--- src/rtl/mem_access_pkg.sv ---
// mem_access_pkg: shared types and constants for the memory access unit.
// State and operation encodings, default widths, and the width of the
// latency/timeout down-counter.
package mem_access_pkg;

    localparam int DEF_ADDR_W = 16;
    localparam int DEF_DATA_W = 16;
    localparam int CNT_W      = 8;

    typedef enum logic [1:0] {
        IDLE = 2'd0,
        REQ  = 2'd1,
        WAIT = 2'd2,
        DONE = 2'd3
    } state_t;

    typedef enum logic {
        OP_RD = 1'b0,
        OP_WR = 1'b1
    } op_t;

endpackage

--- src/rtl/mem_access_unit_lat_counter.sv ---
// lat_counter: loadable down-counter with a "count equals 1" flag.
// A load takes priority over a decrement; the count never goes below 0.
module lat_counter
    import mem_access_pkg::*;
#(
    parameter int W = CNT_W
) (
    input  logic         clk,
    input  logic         rst_n,
    input  logic         load_i,
    input  logic [W-1:0] load_val_i,
    input  logic         dec_i,
    output logic         one_o
);

    logic [W-1:0] cnt_q;
    logic [W-1:0] cnt_d;

    // Next count: load, else decrement while non-zero
    always_comb begin
        cnt_d = cnt_q;
        if (load_i) begin
            cnt_d = load_val_i;
        end else if (dec_i && (cnt_q != '0)) begin
            cnt_d = cnt_q - 1'b1;
        end
    end

    // Count register
    always_ff @(posedge clk or negedge rst_n) begin
        if (!rst_n) begin
            cnt_q <= '0;
        end else begin
            cnt_q <= cnt_d;
        end
    end

    assign one_o = (cnt_q == W'(1));

endmodule

--- src/rtl/mem_access_unit.sv ---
// mem_access_unit: performs one read or write to the shared data memory on
// behalf of a core. Latches address/data, arbitrates with mem_req/mem_gnt,
// waits RD_LATENCY cycles for read data, then pulses done (and inc_out).
// Optional macro MEM_TIMEOUT_EN: abandon the grant wait after
// TIMEOUT_CYCLES REQ cycles and pulse err instead of done.
module mem_access_unit
    import mem_access_pkg::*;
#(
    parameter int ADDR_W         = DEF_ADDR_W,
    parameter int DATA_W         = DEF_DATA_W,
    parameter int RD_LATENCY     = 2,
    parameter int TIMEOUT_CYCLES = 255
) (
    input  logic              clk,
    input  logic              rst_n,
    input  logic [ADDR_W-1:0] addr_in,
    input  logic [DATA_W-1:0] wr_data,
    input  logic              rd_req,
    input  logic              wr_req,
    input  logic              auto_inc,
    output logic              busy,
    output logic              done,
    output logic [DATA_W-1:0] rd_data,
    output logic              inc_out,
    output logic              err,
    output logic              mem_req,
    input  logic              mem_gnt,
    output logic [ADDR_W-1:0] mem_addr,
    output logic              mem_we,
    output logic [DATA_W-1:0] mem_wdata,
    input  logic [DATA_W-1:0] mem_rdata
);

    state_t            state_q, state_d;
    op_t               op_q, op_d;
    logic [ADDR_W-1:0] addr_q, addr_d;
    logic [DATA_W-1:0] wdata_q, wdata_d;
    logic [DATA_W-1:0] rdata_q, rdata_d;
    logic              inc_q, inc_d;
    logic              lat_load, lat_dec, lat_one;

    lat_counter #(.W(CNT_W)) u_lat (
        .clk        (clk),
        .rst_n      (rst_n),
        .load_i     (lat_load),
        .load_val_i (CNT_W'(RD_LATENCY)),
        .dec_i      (lat_dec),
        .one_o      (lat_one)
    );

`ifdef MEM_TIMEOUT_EN
    logic to_q, to_d;
    logic to_load, to_dec, to_one;

    // Grant-wait counter: loaded on acceptance, counts down each ungranted REQ cycle
    lat_counter #(.W(CNT_W)) u_to (
        .clk        (clk),
        .rst_n      (rst_n),
        .load_i     (to_load),
        .load_val_i (CNT_W'(TIMEOUT_CYCLES)),
        .dec_i      (to_dec),
        .one_o      (to_one)
    );
`endif

    // Next-state and latch update logic
    always_comb begin
        state_d  = state_q;
        op_d     = op_q;
        addr_d   = addr_q;
        wdata_d  = wdata_q;
        rdata_d  = rdata_q;
        inc_d    = inc_q;
        lat_load = 1'b0;
        lat_dec  = 1'b0;
`ifdef MEM_TIMEOUT_EN
        to_d     = to_q;
        to_load  = 1'b0;
        to_dec   = 1'b0;
`endif
        case (state_q)
            IDLE: begin
                if (rd_req || wr_req) begin
                    addr_d  = addr_in;
                    wdata_d = wr_data;
                    inc_d   = auto_inc;
                    // A simultaneous read is dropped in favour of the write
                    op_d    = wr_req ? OP_WR : OP_RD;
                    state_d = REQ;
`ifdef MEM_TIMEOUT_EN
                    to_d    = 1'b0;
                    to_load = 1'b1;
`endif
                end
            end
            REQ: begin
                if (mem_gnt) begin
                    if (op_q == OP_WR) begin
                        state_d = DONE;
                    end else begin
                        lat_load = 1'b1;
                        state_d  = WAIT;
                    end
                end
`ifdef MEM_TIMEOUT_EN
                else begin
                    to_dec = 1'b1;
                    if (to_one) begin
                        // Timed out: DONE cycle reports err instead of done
                        to_d    = 1'b1;
                        state_d = DONE;
                    end
                end
`endif
            end
            WAIT: begin
                lat_dec = 1'b1;
                if (lat_one) begin
                    rdata_d = mem_rdata;
                    state_d = DONE;
                end
            end
            DONE: begin
                state_d = IDLE;
`ifdef MEM_TIMEOUT_EN
                to_d    = 1'b0;
`endif
            end
            default: state_d = IDLE;
        endcase
    end

    // State and latch registers
    always_ff @(posedge clk or negedge rst_n) begin
        if (!rst_n) begin
            state_q <= IDLE;
            op_q    <= OP_RD;
            addr_q  <= '0;
            wdata_q <= '0;
            rdata_q <= '0;
            inc_q   <= 1'b0;
        end else begin
            state_q <= state_d;
            op_q    <= op_d;
            addr_q  <= addr_d;
            wdata_q <= wdata_d;
            rdata_q <= rdata_d;
            inc_q   <= inc_d;
        end
    end

`ifdef MEM_TIMEOUT_EN
    // Timeout flag register
    always_ff @(posedge clk or negedge rst_n) begin
        if (!rst_n) begin
            to_q <= 1'b0;
        end else begin
            to_q <= to_d;
        end
    end

    assign done = (state_q == DONE) && !to_q;
    assign err  = (state_q == DONE) && to_q;
`else
    logic unused_timeout;
    assign unused_timeout = (TIMEOUT_CYCLES != 0);
    assign done = (state_q == DONE);
    assign err  = 1'b0;
`endif

    assign busy      = (state_q != IDLE);
    assign inc_out   = done && inc_q;
    assign mem_req   = (state_q == REQ);
    assign mem_we    = mem_req && (op_q == OP_WR);
    assign mem_addr  = addr_q;
    assign mem_wdata = wdata_q;
    assign rd_data   = rdata_q;

endmodule

--- config.mk ---
export PLATFORM = asap7
export DESIGN_NAME = mem_access_unit
export DESIGN_NICKNAME = d
export VERILOG_FILES = /design/src/rtl/mem_access_pkg.sv /design/src/rtl/mem_access_unit_lat_counter.sv /design/src/rtl/mem_access_unit.sv
export SDC_FILE = /design/constraint.sdc
export NUM_CORES = 1
export LEC_CHECK = 0
export BUFFER_PORTS_ARGS = -buffer_cell BUFx2_ASAP7_75t_R
export CORE_MARGIN = 1
export CORE_UTILIZATION = 47
export CORNER = WC
export CTS_CLUSTER_DIAMETER = 25
export DETAILED_ROUTE_END_ITERATION = 7
export PLACE_DENSITY_LB_ADDON = 0.15
export SLEW_MARGIN = 40
export SYNTH_ARGS = -nofsm -noshare
export SYNTH_HDL_FRONTEND = slang
export SYNTH_SLANG_ARGS = --single-unit
--- constraint.sdc ---
# times in ps, capacitances in fF
create_clock -name clk -period 454 [get_ports clk]
set_clock_uncertainty 15 [all_clocks]
set_input_delay 68.1 -clock clk [delete_from_list [all_inputs] [get_ports clk]]
set_output_delay 68.1 -clock clk [all_outputs]
set_load 1 [all_outputs]
## After elaboration in Yosys (flattened, before gate mapping)

Cells that the tools add are included.
W data, S select, Z words.

- Register bits after elaboration: 60

- Add/sub/neg operators: 1
- Multiplexer cells: 12
- Equality and inequality tests: 7
- Reduce and logical (&&, ||, !) cells: 11

Operators with widths:

| kind | number |
|---|---|
| $mux W8 | 2 |
| $eq A8 B1 Y1 const B | 1 |
| $pmux W2 S4 | 1 |
| $reduce_bool A8 Y1 | 1 |
| $sub A8 B1 Y8 const B | 1 |
| $mux W1 | 6 |
| $mux W2 | 3 |
| $eq A2 B2 Y1 const B | 2 |
| $ne A2 B2 Y1 const B | 2 |
| $reduce_and A2 Y1 | 2 |
| $reduce_bool A2 Y1 | 2 |
| $logic_and A1 B1 Y1 | 3 |
| $reduce_and A3 Y1 | 1 |
| $eq A2 B1 Y1 const B | 1 |
| $logic_not A2 Y1 | 1 |
| $ne A2 B1 Y1 const B | 1 |
| $logic_or A1 B1 Y1 | 1 |

## Depth between registers and ports, before layout

Gate-level depths: netlist of the first run.

- Depth after elaboration: 5
- Gate-level depth with buffers: 6
- Gate-level depth less buffers: 4

## Hierarchy

From an unflattened synthesis of the first run, not the netlist that was laid out.

- Cell total of the unflattened synthesis: 293
- Area total of the unflattened synthesis: 43.084 sq um

Modules (own cells, without submodules):

| module | instances | cells an instance | area an instance (sq um) |
|---|---|---|---|
| mem_access_unit | 1 | 235 | 34.890 |
| lat_counter | 1 | 58 | 8.194 |

## Worst setup path after synthesis of the first run

No wires, ideal clock.

- Path type: reg-to-reg
- Start point: reg u_lat.cnt_q[4]
- End point: reg rdata_q[2], in the netlist rd_data[2]
- Period minus slack after synthesis: 388.9 ps
- Path slack: 65.1 ps
- Library setup time: 34.0 ps
- Path buffers: 2
- Arrival: 339.9 ps
- Stages on the path, launching flop included: 6
- Cell sequence: DFFASRHQNx1 > AND4x1 > BUFx6f > AND5x2 > BUFx3 > OA21x2

- Longest elaborated chain between the ends: 2

Ends and longest elaborated chain:

| what | line | source |
|---|---|---|
| start: declaration | mem_access_unit_lat_counter.sv:16 | `logic [W-1:0] cnt_q;` |
| start signal: assignment | mem_access_unit_lat_counter.sv:34 | `cnt_q <= cnt_d;` |
| $eq A8 B1 Y1 | mem_access_unit_lat_counter.sv:38 | `assign one_o = (cnt_q == W'(1));` |
| $reduce_and A2 Y1 (no source line) | - |  |
| end signal: assignment | mem_access_unit.sv:147 | `rdata_q <= rdata_d;` |
| end: declaration | mem_access_unit.sv:38 | `logic [DATA_W-1:0] rdata_q, rdata_d;` |

No other way between the ends.
A chain may end at the register's enable or synchronous reset.

## Final worst setup path of the first run

- Start point: reg state_q[1]
- End point: out inc_out

- Longest elaborated chain between the ends: 2

Ends and longest elaborated chain:

| what | line | source |
|---|---|---|
| start: declaration | mem_access_unit.sv:34 | `state_t state_q, state_d;` |
| start signal: assignment | mem_access_unit.sv:143 | `state_q <= state_d;` |
| $eq A2 B2 Y1 | mem_access_unit.sv:167 | `assign done = (state_q == DONE);` |
| $logic_and A1 B1 Y1 | mem_access_unit.sv:172 | `assign inc_out = done && inc_q;` |
| end: declaration | mem_access_unit.sv:24 | `output logic inc_out,` |

No other way between the ends.

==> summary.md, run 1 <==
| Metric | Value |
|---|---|
| Outcome | `complete, no violations` |
| Core area | `84.8 um2` |
| Min-delay worst type | `in2reg` |
| CTS Buffer Depth | `2` |
| Placed cell count | `508` |
| Max-cap viol count | `0` |
| Crit path time final | `433 ps` |
| CP max stage cell | `DFFASRHQNx1` |
| Worst reg2reg setup slack | `approximately 55 ps` |
| Ant diodes | `0` |
| TritonCTS buffer count | `9` |
| Die Span X | `11.3 um` |
| Area delta synth->final | `44.6%` |
| Max Clk Rate | `~2300 MHz` |
| Gr ovfl total | `0` |
| Drt wl/cell | `1.41 um` |
| Final instance area | `58.3 um2` |
| Seq cells post-synth | `60` |
| Pre-CTS setup slack | `69.6 ps` |
| Worst Path Max Fanout | `10` |
| Setup tns final | `0 ps` |
| Synthesized cell area | `40.3 um2` |
| Clock Sinks | `60` |
| Crit. End Element | `primary output` |
| Worst setup endpoint | `inc_out` |
| Largest cells by area after synthesis | `DFFASRHQNx1 (56%), NOR2x1 (11%), AO21x1 (11%), INVx1 (6.4%), BUFx2 (2.0%)` |
| Nets | `570` |
| Worst r2r src | `state_q[0]` |
| First-pass GRT wire length | `1350 um` |
| Critical-path cell list | `BUFx2, OR3x1, INVx1, BUFx2` |
| Layout fillers | `roughly 430` |
| Synth Warn # | `1` |
| R2R cell count | `5` |
| Mean post-synth cell area | `roughly 0.14 um2` |
| Worst vdd ir | `2.88 mV` |
| Initial DRC Count | `56` |
| CTS tree | `done` |
| Global Route Usage Sum | `0.0838` |
| WL final | `831 um` |
| Die Height | `11.3 um` |
| Via count | `3181` |
| Most common cell after layout, fill and taps aside | `BUFx2` |
| Number of global-route vias before repair | `3074` |
| R2R Path End | `mem_addr[5]` |
| Final Max Slew Viols | `0` |
| DR DRC count | `0` |
| Leakage | `553 nW` |
| Site Rows | `34` |
| Port-buffer cells | `approximately 110` |
| Die area | `around 130 um2` |
| Final setup viols | `0` |
| Post-placement cell area | `roughly 52 um2` |
| Clock Root Buffer | `BUFx2` |
| Worst path depth | `4` |
| Worst Path Buf+Inv | `3` |
| Slew @ Worst Pin | `about 150 ps` |
| Crit path kind | `reg2out` |
| Cell variety after synth | `24` |
| Clk slew on worst S/H paths | `approximately 50 ps` |
| CP peak stage delay | `105 ps` |
| Via density per instance | `approximately 5.4` |
| Largest net degree at the start of global routing | `42` |
| Worst-Skew Late Latency | `about 90 ps` |
| Max-Slew Margin vs Limit | `0.536` |
| Crit start category | `flip-flop` |
| Synthesized instance count | `roughly 280` |
| RSZ-0062 raised after global routing | `no` |
| Hold Vio Cnt, Final | `0` |
| Layout Cells excl Fill | `589` |
| Share of layout cells above drive strength 1 | `0.397` |
| Top cell type's share of synthesized area | `0.564` |
| Top-Level Pins | `approximately 110` |
| Register area | `between 20 and 25 um2` |
| CTS H-tree depth | `3` |
| Final HPWL DP | `579 um` |
| CP delay by family, top | `flip-flops` |
| Final WS setup | `20.9 ps` |
| Total power divided by cell area | `10100 nW/um2` |
| Area leader, netlist | `DFFASRHQNx1` |
| Placer Congestion | `0.539` |
| CP required | `371 ps` |
| Drt pass-1 iters | `4` |
| Critical path's most frequent cell | `BUFx2` |
| Antenna-violating nets left | `0` |
| Crit. Startpoint | `state_q[1]` |
| Starting Density | `0.476` |
| Most frequent cells in the layout | `BUFx2 (181), DFFASRHQNx1 (60), TIEHIx1 (60)` |
| Sequential area share after synthesis | `0.564` |
| Crit path DAT | `350 ps` |
| Area of the multi-input gates | `13.6 um2` |
| Period utilisation layout | `0.954` |
## Yosys cell counts, drive strengths merged
cell,count
DFFASRHQN,60
INV,59
NOR2,53
AO21,51
BUF,15
AND3,7
NAND2,7
AND2,5
OA21,5
AND4,4
OR3,4
AOI211,2
AND5,1
AO221,1
AO22,1
AO32,1
AOI21,1
NOR3,1
OA211,1
OAI22,1
TIEHI,1
TIELO,1
## flip-flops by register name, summed over array words and instances (netlist names)
register	count
u_lat.cnt_q	8
inc_q	1
state_q	2
mem_wdata	16
mem_addr	16
rd_data	16
op_q	1
## metal layers
layer / wire [um] / vias up / global-route usage
M1: - / 1276 / -
M2: 292 / 1631 / 0.182
M3: 382 / 199 / 0.157
M4: 96 / 75 / 0.0349
M5: 60 / 0 / 0.0416
M6: 0 / 0 / 0
M7: 0 / - / 0
## through the flow
stage	hold slack, ps	power, mW	utilization
after floorplan	24.9	0.427	-
after global placement	75.4	0.497	0.614
after detailed placement	73.5	0.501	0.614
after CTS	2.89	0.591	0.680
after global routing	0.237	0.618	0.688
final	6.59	0.590	0.688
## worst min-delay path by stage
| stage | from | end | cells past startpoint |
|---|---|---|---|
| after global placement | u_lat.cnt_q[7] | u_lat.cnt_q[7] | 1 |
| after global routing | mem_rdata[6] | rd_data[6] | 3 |
| after floorplan | rst_n | inc_q | 0 |
| final | addr_in[2] | mem_addr[2] | 3 |
| after detailed placement | u_lat.cnt_q[7] | u_lat.cnt_q[7] | 1 |
| after CTS | wr_data[9] | mem_wdata[9] | 3 |
## layout make-up
cell class | count | share of cell area
clock inverter | 3 | 0.00375
timing repair buffer | 179 | 0.227
inverter | 59 | 0.0442
sequential | 60 | 0.390
tie | 61 | 0.0457
multi-input combinational | 146 | 0.233
tap | 68 | 0.0340
clock buffer | 13 | 0.0220
## worst reg2reg max path, stage by stage, from the launching register on
cell and delay, ps:
DFFASRHQNx1 116, BUFx2 44, OA211x2 58, BUFx5 71, NOR2x1 37, AO21x1 30
## what timing repair did
item / in CTS / in global routing
endpoints found under the setup margin: 1 / 1
setup buffers: 2 / 1
gates resized for setup: 0 / 1
hold buffers: 54 / 8
endpoints found under the hold margin: 82 / 8
## power by group
group | leakage (nW) | switching (mW) | internal [mW]
registers | 133 | 0.0411 | 0.190
clock network | 23.5 | 0.0442 | 0.0381
logic | 397 | 0.132 | 0.145
total | 553 | 0.217 | 0.373
## cell families (layout without fill, tap and decap cells)
| group | after synthesis | after routing | synth area share |
|---|---|---|---|
| other | 2 | 61 | 0.00217 |
| buffers and inverters | 74 | 254 | 0.0969 |
| AOI/OAI and AO/OA | 64 | 64 | 0.151 |
| DFF | 60 | 60 | 0.564 |
| and+or+nand+nor | 82 | 82 | 0.186 |
(Power assumes the default switching activity.)
==> run 2, diff against run 1 <==
--- a/config.mk
+++ b/config.mk
@@ -15,4 +15,6 @@
 export SLEW_MARGIN = 40
 export SYNTH_ARGS = -nofsm -noshare
 export SYNTH_HDL_FRONTEND = slang
+export SYNTH_HIERARCHICAL = 1
+export SYNTH_MINIMUM_KEEP_SIZE = 0
 export SYNTH_SLANG_ARGS = --single-unit
==> summary.md, run 2 <==
| Metric | Value |
|---|---|
| Placer Congestion | `0.523` |
| Fin Hold WS | `8.27 ps` |
| Crit path kind | `reg2reg` |
| Worst Path Max Fanout | `9` |
| Sw frac | `0.346` |
| Via density per instance | `about 5.7` |
| Count leader, synth | `DFFASRHQNx1` |
| Clock Root Buffer | `BUFx2` |
| RSZ-0062 raised after global routing | `no` |
| Hold Vio Cnt, Final | `0` |
| Die Span X | `between 10 and 15 um` |
| Combinational Power Share | `0.482` |
| Period utilisation layout | `0.956` |
| Final HPWL DP | `about 670 um` |
| Max-Slew Margin vs Limit | `0.477` |
| Final Max Slew Viols | `0` |
| Crit path DAT | `487 ps` |
| Max-cap viol count | `0` |
| Leakage | `slightly below 600 nW` |
| Int Power | `0.378 mW` |
| Layout fillers | `slightly above 500` |
| Crit path time final | `434 ps` |
| TritonCTS buffer count | `9` |
| DR DRC count | `0` |
| Area of the multi-input gates | `between 15 and 20 um2` |
| Port-buffer cells | `~110` |
| Site Rows | `35` |
| Antenna-violating nets left | `0` |
| Synth Warn # | `33` |
| Crit start category | `flip-flop` |
| First-pass GRT wire length | `1420 um` |
| Seq cells post-synth | `60` |
| Final setup viols | `0` |
| Die Height | `11.6 um` |
| Core area | `89.8 um2` |
| Top cell type's share of synthesized area | `0.528` |
| Gr ovfl total | `0` |
| Ys flop type | `DFFASRHQNx1` |
| Clk slew on worst S/H paths | `about 45 ps` |
| Post-synth top cells | `DFFASRHQNx1 (60), INVx1 (59), AND2x2 (38), AO21x2 (31), AO21x1 (27)` |
| Min-delay worst type | `in2reg` |
| Area leader, netlist | `DFFASRHQNx1` |
| Cell variety after synth | `31` |
| Sequential area share after synthesis | `0.528` |
| Ant diodes | `0` |
| WL final | `888 um` |
| Setup tns final | `0 ps` |
| Hold path depth | `3` |
| Share of layout cells above drive strength 1 | `0.482` |
| Crit. End Element | `flip-flop` |
| Outcome | `complete, no violations` |
| Drt pass-1 iters | `3` |
| Synthesized instance count | `~300` |
| Worst vdd ir | `slightly above 3 mV` |
| Switching pwr | `0.200 mW` |
| Total power divided by cell area | `around 10000 nW/um2` |
| Synthesized cell area | `43.1 um2` |
| Clock share of power | `0.148` |
| Initial DRC Count | `74` |
| Worst-Skew Late Latency | `94 ps` |
| Clock Sinks | `60` |
| Register area | `22.7 um2` |
| Worst reg2reg setup slack | `20 ps` |
| Top-Level Pins | `108` |
| Slew @ Worst Pin | `167 ps` |
| Die area | `134 um2` |
| CTS Buffer Depth | `2` |
| Via count | `between 3000 and 4000` |
| Largest cells by area after synthesis | `DFFASRHQNx1 (53%), AND2x2 (7.7%), AO21x2 (7.3%), INVx1 (6.0%), AO21x1 (5.5%)` |
| Global Route Usage Sum | `0.0818` |
| Largest net degree at the start of global routing | `34` |
| Area delta synth->final | `35.3%` |
| Number of global-route vias before repair | `3108` |
| Most common cell after layout, fill and taps aside | `BUFx2` |
| Part of the power in registers | `0.370` |
| Async SR Flop Fraction | `1.00` |
| CTS tree | `done` |
| Nets | `roughly 550` |
| Most frequent cells in the layout | `BUFx2 (147), TIEHIx1 (61), DFFASRHQNx1 (60)` |
| Starting Density | `0.480` |
| CP required | `about 510 ps` |
| Mean post-synth cell area | `roughly 0.15 um2` |
| Drt wl/cell | `1.56 um` |
| R2R cell count | `7` |
| Max Clk Rate | `2300 MHz` |
| CTS H-tree depth | `3` |
==> run 2: cell types whose count changed after synthesis, sizes merged, moves of 6 or more <==
cell,delta
AND2,+36
NOR2,-51
AO21,+7
AND4,+15
XNOR2,+6
==> run 2: logic make-up (layout without fill, tap and decap cells) <==
group	count (synthesis)	count (layout)	synth area share
compound gates	68	68	0.158
buf+inv	78	219	0.115
simple gates	78	78	0.172
other cells	3	69	0.00305
xor+xnor	6	6	0.0240
flops	60	60	0.528
==> run 2: power by group through the flow <==
stage | Combinational (mW) | Sequential, mW | Clock (mW)
2_1_floorplan | 0.223 | 0.214 | 0
3_3_place_gp | 0.270 | 0.219 | 0
3_5_place_dp | 0.273 | 0.220 | 0
4_1_cts | 0.277 | 0.216 | 0.0866
5_1_grt | 0.295 | 0.218 | 0.0908
6_report | 0.279 | 0.214 | 0.0857
==> run 2: worst paths after layout <==
check / start / endpoint
min in group asynchronous: rst_n / mem_wdata[6]
setup / recovery: state_q[0] / u_lat/cnt_q[7]
hold reg to reg: rd_data[7] / rd_data[7]
hold / removal: mem_rdata[4] / rd_data[4]
max in group asynchronous: rst_n / op_q
setup reg to reg: state_q[0] / u_lat/cnt_q[7]
==> run 2: stage by stage <==
| step | cell area, um2 | setup WS [ps] | utilization | instances | power (mW) |
|---|---|---|---|---|---|
| 6_report | 58.3 | 19.8 | 0.649 | 570 | 0.579 |
| 3_3_place_gp | 54.6 | 43.1 | 0.607 | 528 | 0.489 |
| 2_1_floorplan | 46.2 | -3.73 | - | 359 | 0.437 |
| 5_1_grt | 58.3 | 1.13 | 0.649 | 570 | 0.603 |
| 4_1_cts | 57.4 | 7.35 | 0.639 | 558 | 0.580 |
| 3_5_place_dp | 54.9 | 37.8 | 0.612 | 530 | 0.493 |
==> run 2: final cells by class <==
class	count	area share
tap	70	0.0350
multi-input combinational	152	0.265
clock inverter	2	0.00275
timing repair buffer	143	0.185
inverter	60	0.0460
tie	69	0.0518
sequential	60	0.390
clock buffer	14	0.0243
==> run 2: worst max-delay path, cell delays in order (launching register included) <==
cell and delay, ps:
DFFASRHQNx1 106, BUFx2 45, INVx1 22, AND2x2 41, AND3x1 61, INVx1 60, OAI21x1 22, OA21x2 37
==> run 2: what timing repair did <==
| action | CTS | global route |
|---|---|---|
| gates resized for setup | 0 | 1 |
| hold buffers | 11 | 11 |
| gates cloned | 0 | 0 |
| setup buffers | 1 | 1 |
| setup endpoints to repair | 1 | 1 |
| endpoints found under the hold margin | 20 | 11 |
| pin swaps | 0 | 0 |
==> run 2: metal layers <==
metal  wire length [um]  vias up  part of all wire  track usage
M1                    -     1258                 -            -
M2                  321     1714              0.36        0.179
M3                  415      229              0.47        0.153
M4                   88       73             0.099       0.0309
M5                   63        0             0.071       0.0440
M6                    0        0                 0            0
M7                    0        -                 0            0
==> run 3, diff against run 2 <==
--- a/config.mk
+++ b/config.mk
@@ -9,12 +9,11 @@
 export CORE_MARGIN = 1
 export CORE_UTILIZATION = 47
 export CORNER = WC
+export CTS_BUF_LIST = BUFx8_ASAP7_75t_R BUFx16f_ASAP7_75t_R
 export CTS_CLUSTER_DIAMETER = 25
 export DETAILED_ROUTE_END_ITERATION = 7
 export PLACE_DENSITY_LB_ADDON = 0.15
 export SLEW_MARGIN = 40
 export SYNTH_ARGS = -nofsm -noshare
 export SYNTH_HDL_FRONTEND = slang
-export SYNTH_HIERARCHICAL = 1
-export SYNTH_MINIMUM_KEEP_SIZE = 0
 export SYNTH_SLANG_ARGS = --single-unit
==> summary.md, run 3 (synthesized netlist as in run 1, its figures left out) <==
| Metric | Value |
|---|---|
| Outcome | `complete, no violations` |
| Clk slew on worst S/H paths | `21 ps` |
| Worst-Skew Late Latency | `73 ps` |
| Post-placement cell area | `approximately 52 um2` |
| Slew @ Worst Pin | `151 ps` |
| DR DRC count | `0` |
| Core area | `roughly 85 um2` |
| Min-delay worst type | `in2reg` |
| Worst Path Max Fanout | `7` |
| Final Max Slew Viols | `0` |
| Port-buffer cells | `106` |
| Most common cell after layout, fill and taps aside | `BUFx2` |
| Global Route Usage Sum | `0.0776` |
| Gr ovfl total | `0` |
| Number of global-route vias before repair | `2782` |
| Via count | `around 2900` |
| Hold path startpoint | `addr_in[3]` |
| Max-Slew Margin vs Limit | `0.530` |
| Period utilisation layout | `0.942` |
| Worst r2r src | `u_lat.cnt_q[3]` |
| Via density per instance | `5.43` |
| Crit path time final | `428 ps` |
| Critical-path cell list | `BUFx2, OR3x1, INVx1, BUFx2` |
| Largest net degree at the start of global routing | `42` |
| Die area | `127 um2` |
| Total power divided by cell area | `11200 nW/um2` |
| CP peak stage delay | `between 100 and 150 ps` |
| Crit path kind | `reg2out` |
| CP delay by family, top | `flip-flops` |
| Drt pass-1 iters | `4` |
| Placer Congestion | `0.539` |
| First-pass GRT wire length | `roughly 1200 um` |
| Setup tns final | `0 ps` |
| Clock Root Buffer | `BUFx8` |
| Die Span X | `11.3 um` |
| Post-cts sizing count | `0` |
| Initial DRC Count | `46` |
| Site Rows | `34` |
| WL final | `770 um` |
| Worst vdd ir | `3.10 mV` |
| Ant diodes | `0` |
| Critical path's most frequent cell | `BUFx2` |
| RSZ-0062 raised after global routing | `no` |
| Leakage | `509 nW` |
| CTS Buffer Depth | `2` |
| Crit path DAT | `345 ps` |
| Hold Vio Cnt, Final | `0` |
| Worst reg2reg setup slack | `68 ps` |
| CP max stage cell | `DFFASRHQNx1` |
| Top-Level Pins | `108` |
| TritonCTS buffer count | `9` |
| Nets | `506` |
| Crit. Startpoint | `state_q[0]` |
| Clock Sinks | `60` |
| Share of layout cells above drive strength 1 | `0.311` |
| Final setup viols | `0` |
| CTS H-tree depth | `3` |
| Max-cap viol count | `0` |
| CTS tree | `done` |
| Die Height | `~11 um` |
| Drt wl/cell | `1.47 um` |
| Worst path depth | `4` |
| Crit start category | `flip-flop` |
| Final instance area | `54.4 um2` |
| Antenna-violating nets left | `0` |
| CP required | `371 ps` |
| Most frequent cells in the layout | `BUFx2 (109), INVx1 (60), DFFASRHQNx1 (60), TIEHIx1 (60), NOR2x1 (53)` |
| Crit. End Element | `primary output` |
| Max Clk Rate | `2340 MHz` |
| Hold path depth | `2` |
| Worst Path Buf+Inv | `3` |
| Starting Density | `0.476` |
| Area delta synth->final | `34.8%` |
| R2R cell count | `4` |
| Final HPWL DP | `579 um` |
==> run 3: cell types whose count changed in the layout (fill, tap and decap cells not counted), moves of 5 or more <==
cell and delta:
NOR2x1 +51, AND2x2 -33, AO21x1 +24, XNOR2x1 -5
AND4x1 -14, BUFx2 -38, TIELOx1 -7, AO21x2 -31
BUFx8 +11
==> run 3: timing repair <==
item | CTS | global route
hold buffers | 1 | 0
endpoints found under the hold margin | 2 | 0
setup buffers | 0 | 0
endpoints found under the setup margin | 0 | 0
==> run 3: through the flow <==
step | total power, mW | setup WS, ps | utilization | hold slack, ps | cells
after global routing | 0.637 | 14.1 | 0.642 | 6.45 | 525
final | 0.610 | 26.4 | 0.642 | 9.23 | 525
after detailed placement | 0.501 | 69.6 | 0.614 | 73.5 | 508
after floorplan | 0.427 | 65.1 | - | 24.9 | 341
after global placement | 0.497 | 75.4 | 0.614 | 75.4 | 508
after CTS | 0.615 | 22.5 | 0.642 | 7.89 | 525
==> run 3: power by group <==
| part | internal, mW | leakage (nW) | switching (mW) | total [mW] |
|---|---|---|---|---|
| combinational | 0.137 | 336 | 0.127 | 0.265 |
| sequential | 0.191 | 133 | 0.0413 | 0.233 |
| clock | 0.0668 | 40.5 | 0.0462 | 0.113 |
| total | 0.395 | 509 | 0.215 | 0.610 |
==> run 3: layer usage <==
layer | wire length, um | track usage | vias up
M7 | 0 | 0 | -
M1 | - | - | 1148
M3 | 322 | 0.132 | 191
M2 | 269 | 0.172 | 1436
M5 | 71 | 0.0449 | 0
M4 | 106 | 0.0404 | 75
M6 | 0 | 0 | 0
==> run 3: path summary, 6_finish.rpt <==
path                                  end
min reg2reg                u_lat.cnt_q[7]
max                               inc_out
max reg2reg                u_lat.cnt_q[6]
min in group asynchronous     mem_addr[2]
min                           mem_addr[3]
max in group asynchronous     mem_addr[7]
==> run 3: final cells by class <==
| cell class | instances | area [um2] |
|---|---|---|
| clock buffer | 11 | 1.92 |
| clock inverter | 5 | 0.321 |
| fill | 472 | 30.4 |
| inverter | 59 | 2.58 |
| multi-input combinational | 146 | 13.6 |
| sequential | 60 | 22.7 |
| tap | 68 | 1.98 |
| tie | 61 | 2.67 |
| timing repair buffer | 115 | 8.56 |
==> run 3: worst reg2reg max path, stage by stage (launching register included) <==
cell and delay (ps):
DFFASRHQNx1 106, AND3x1 58, AND4x1 82, AND3x1 59
OA21x2 36
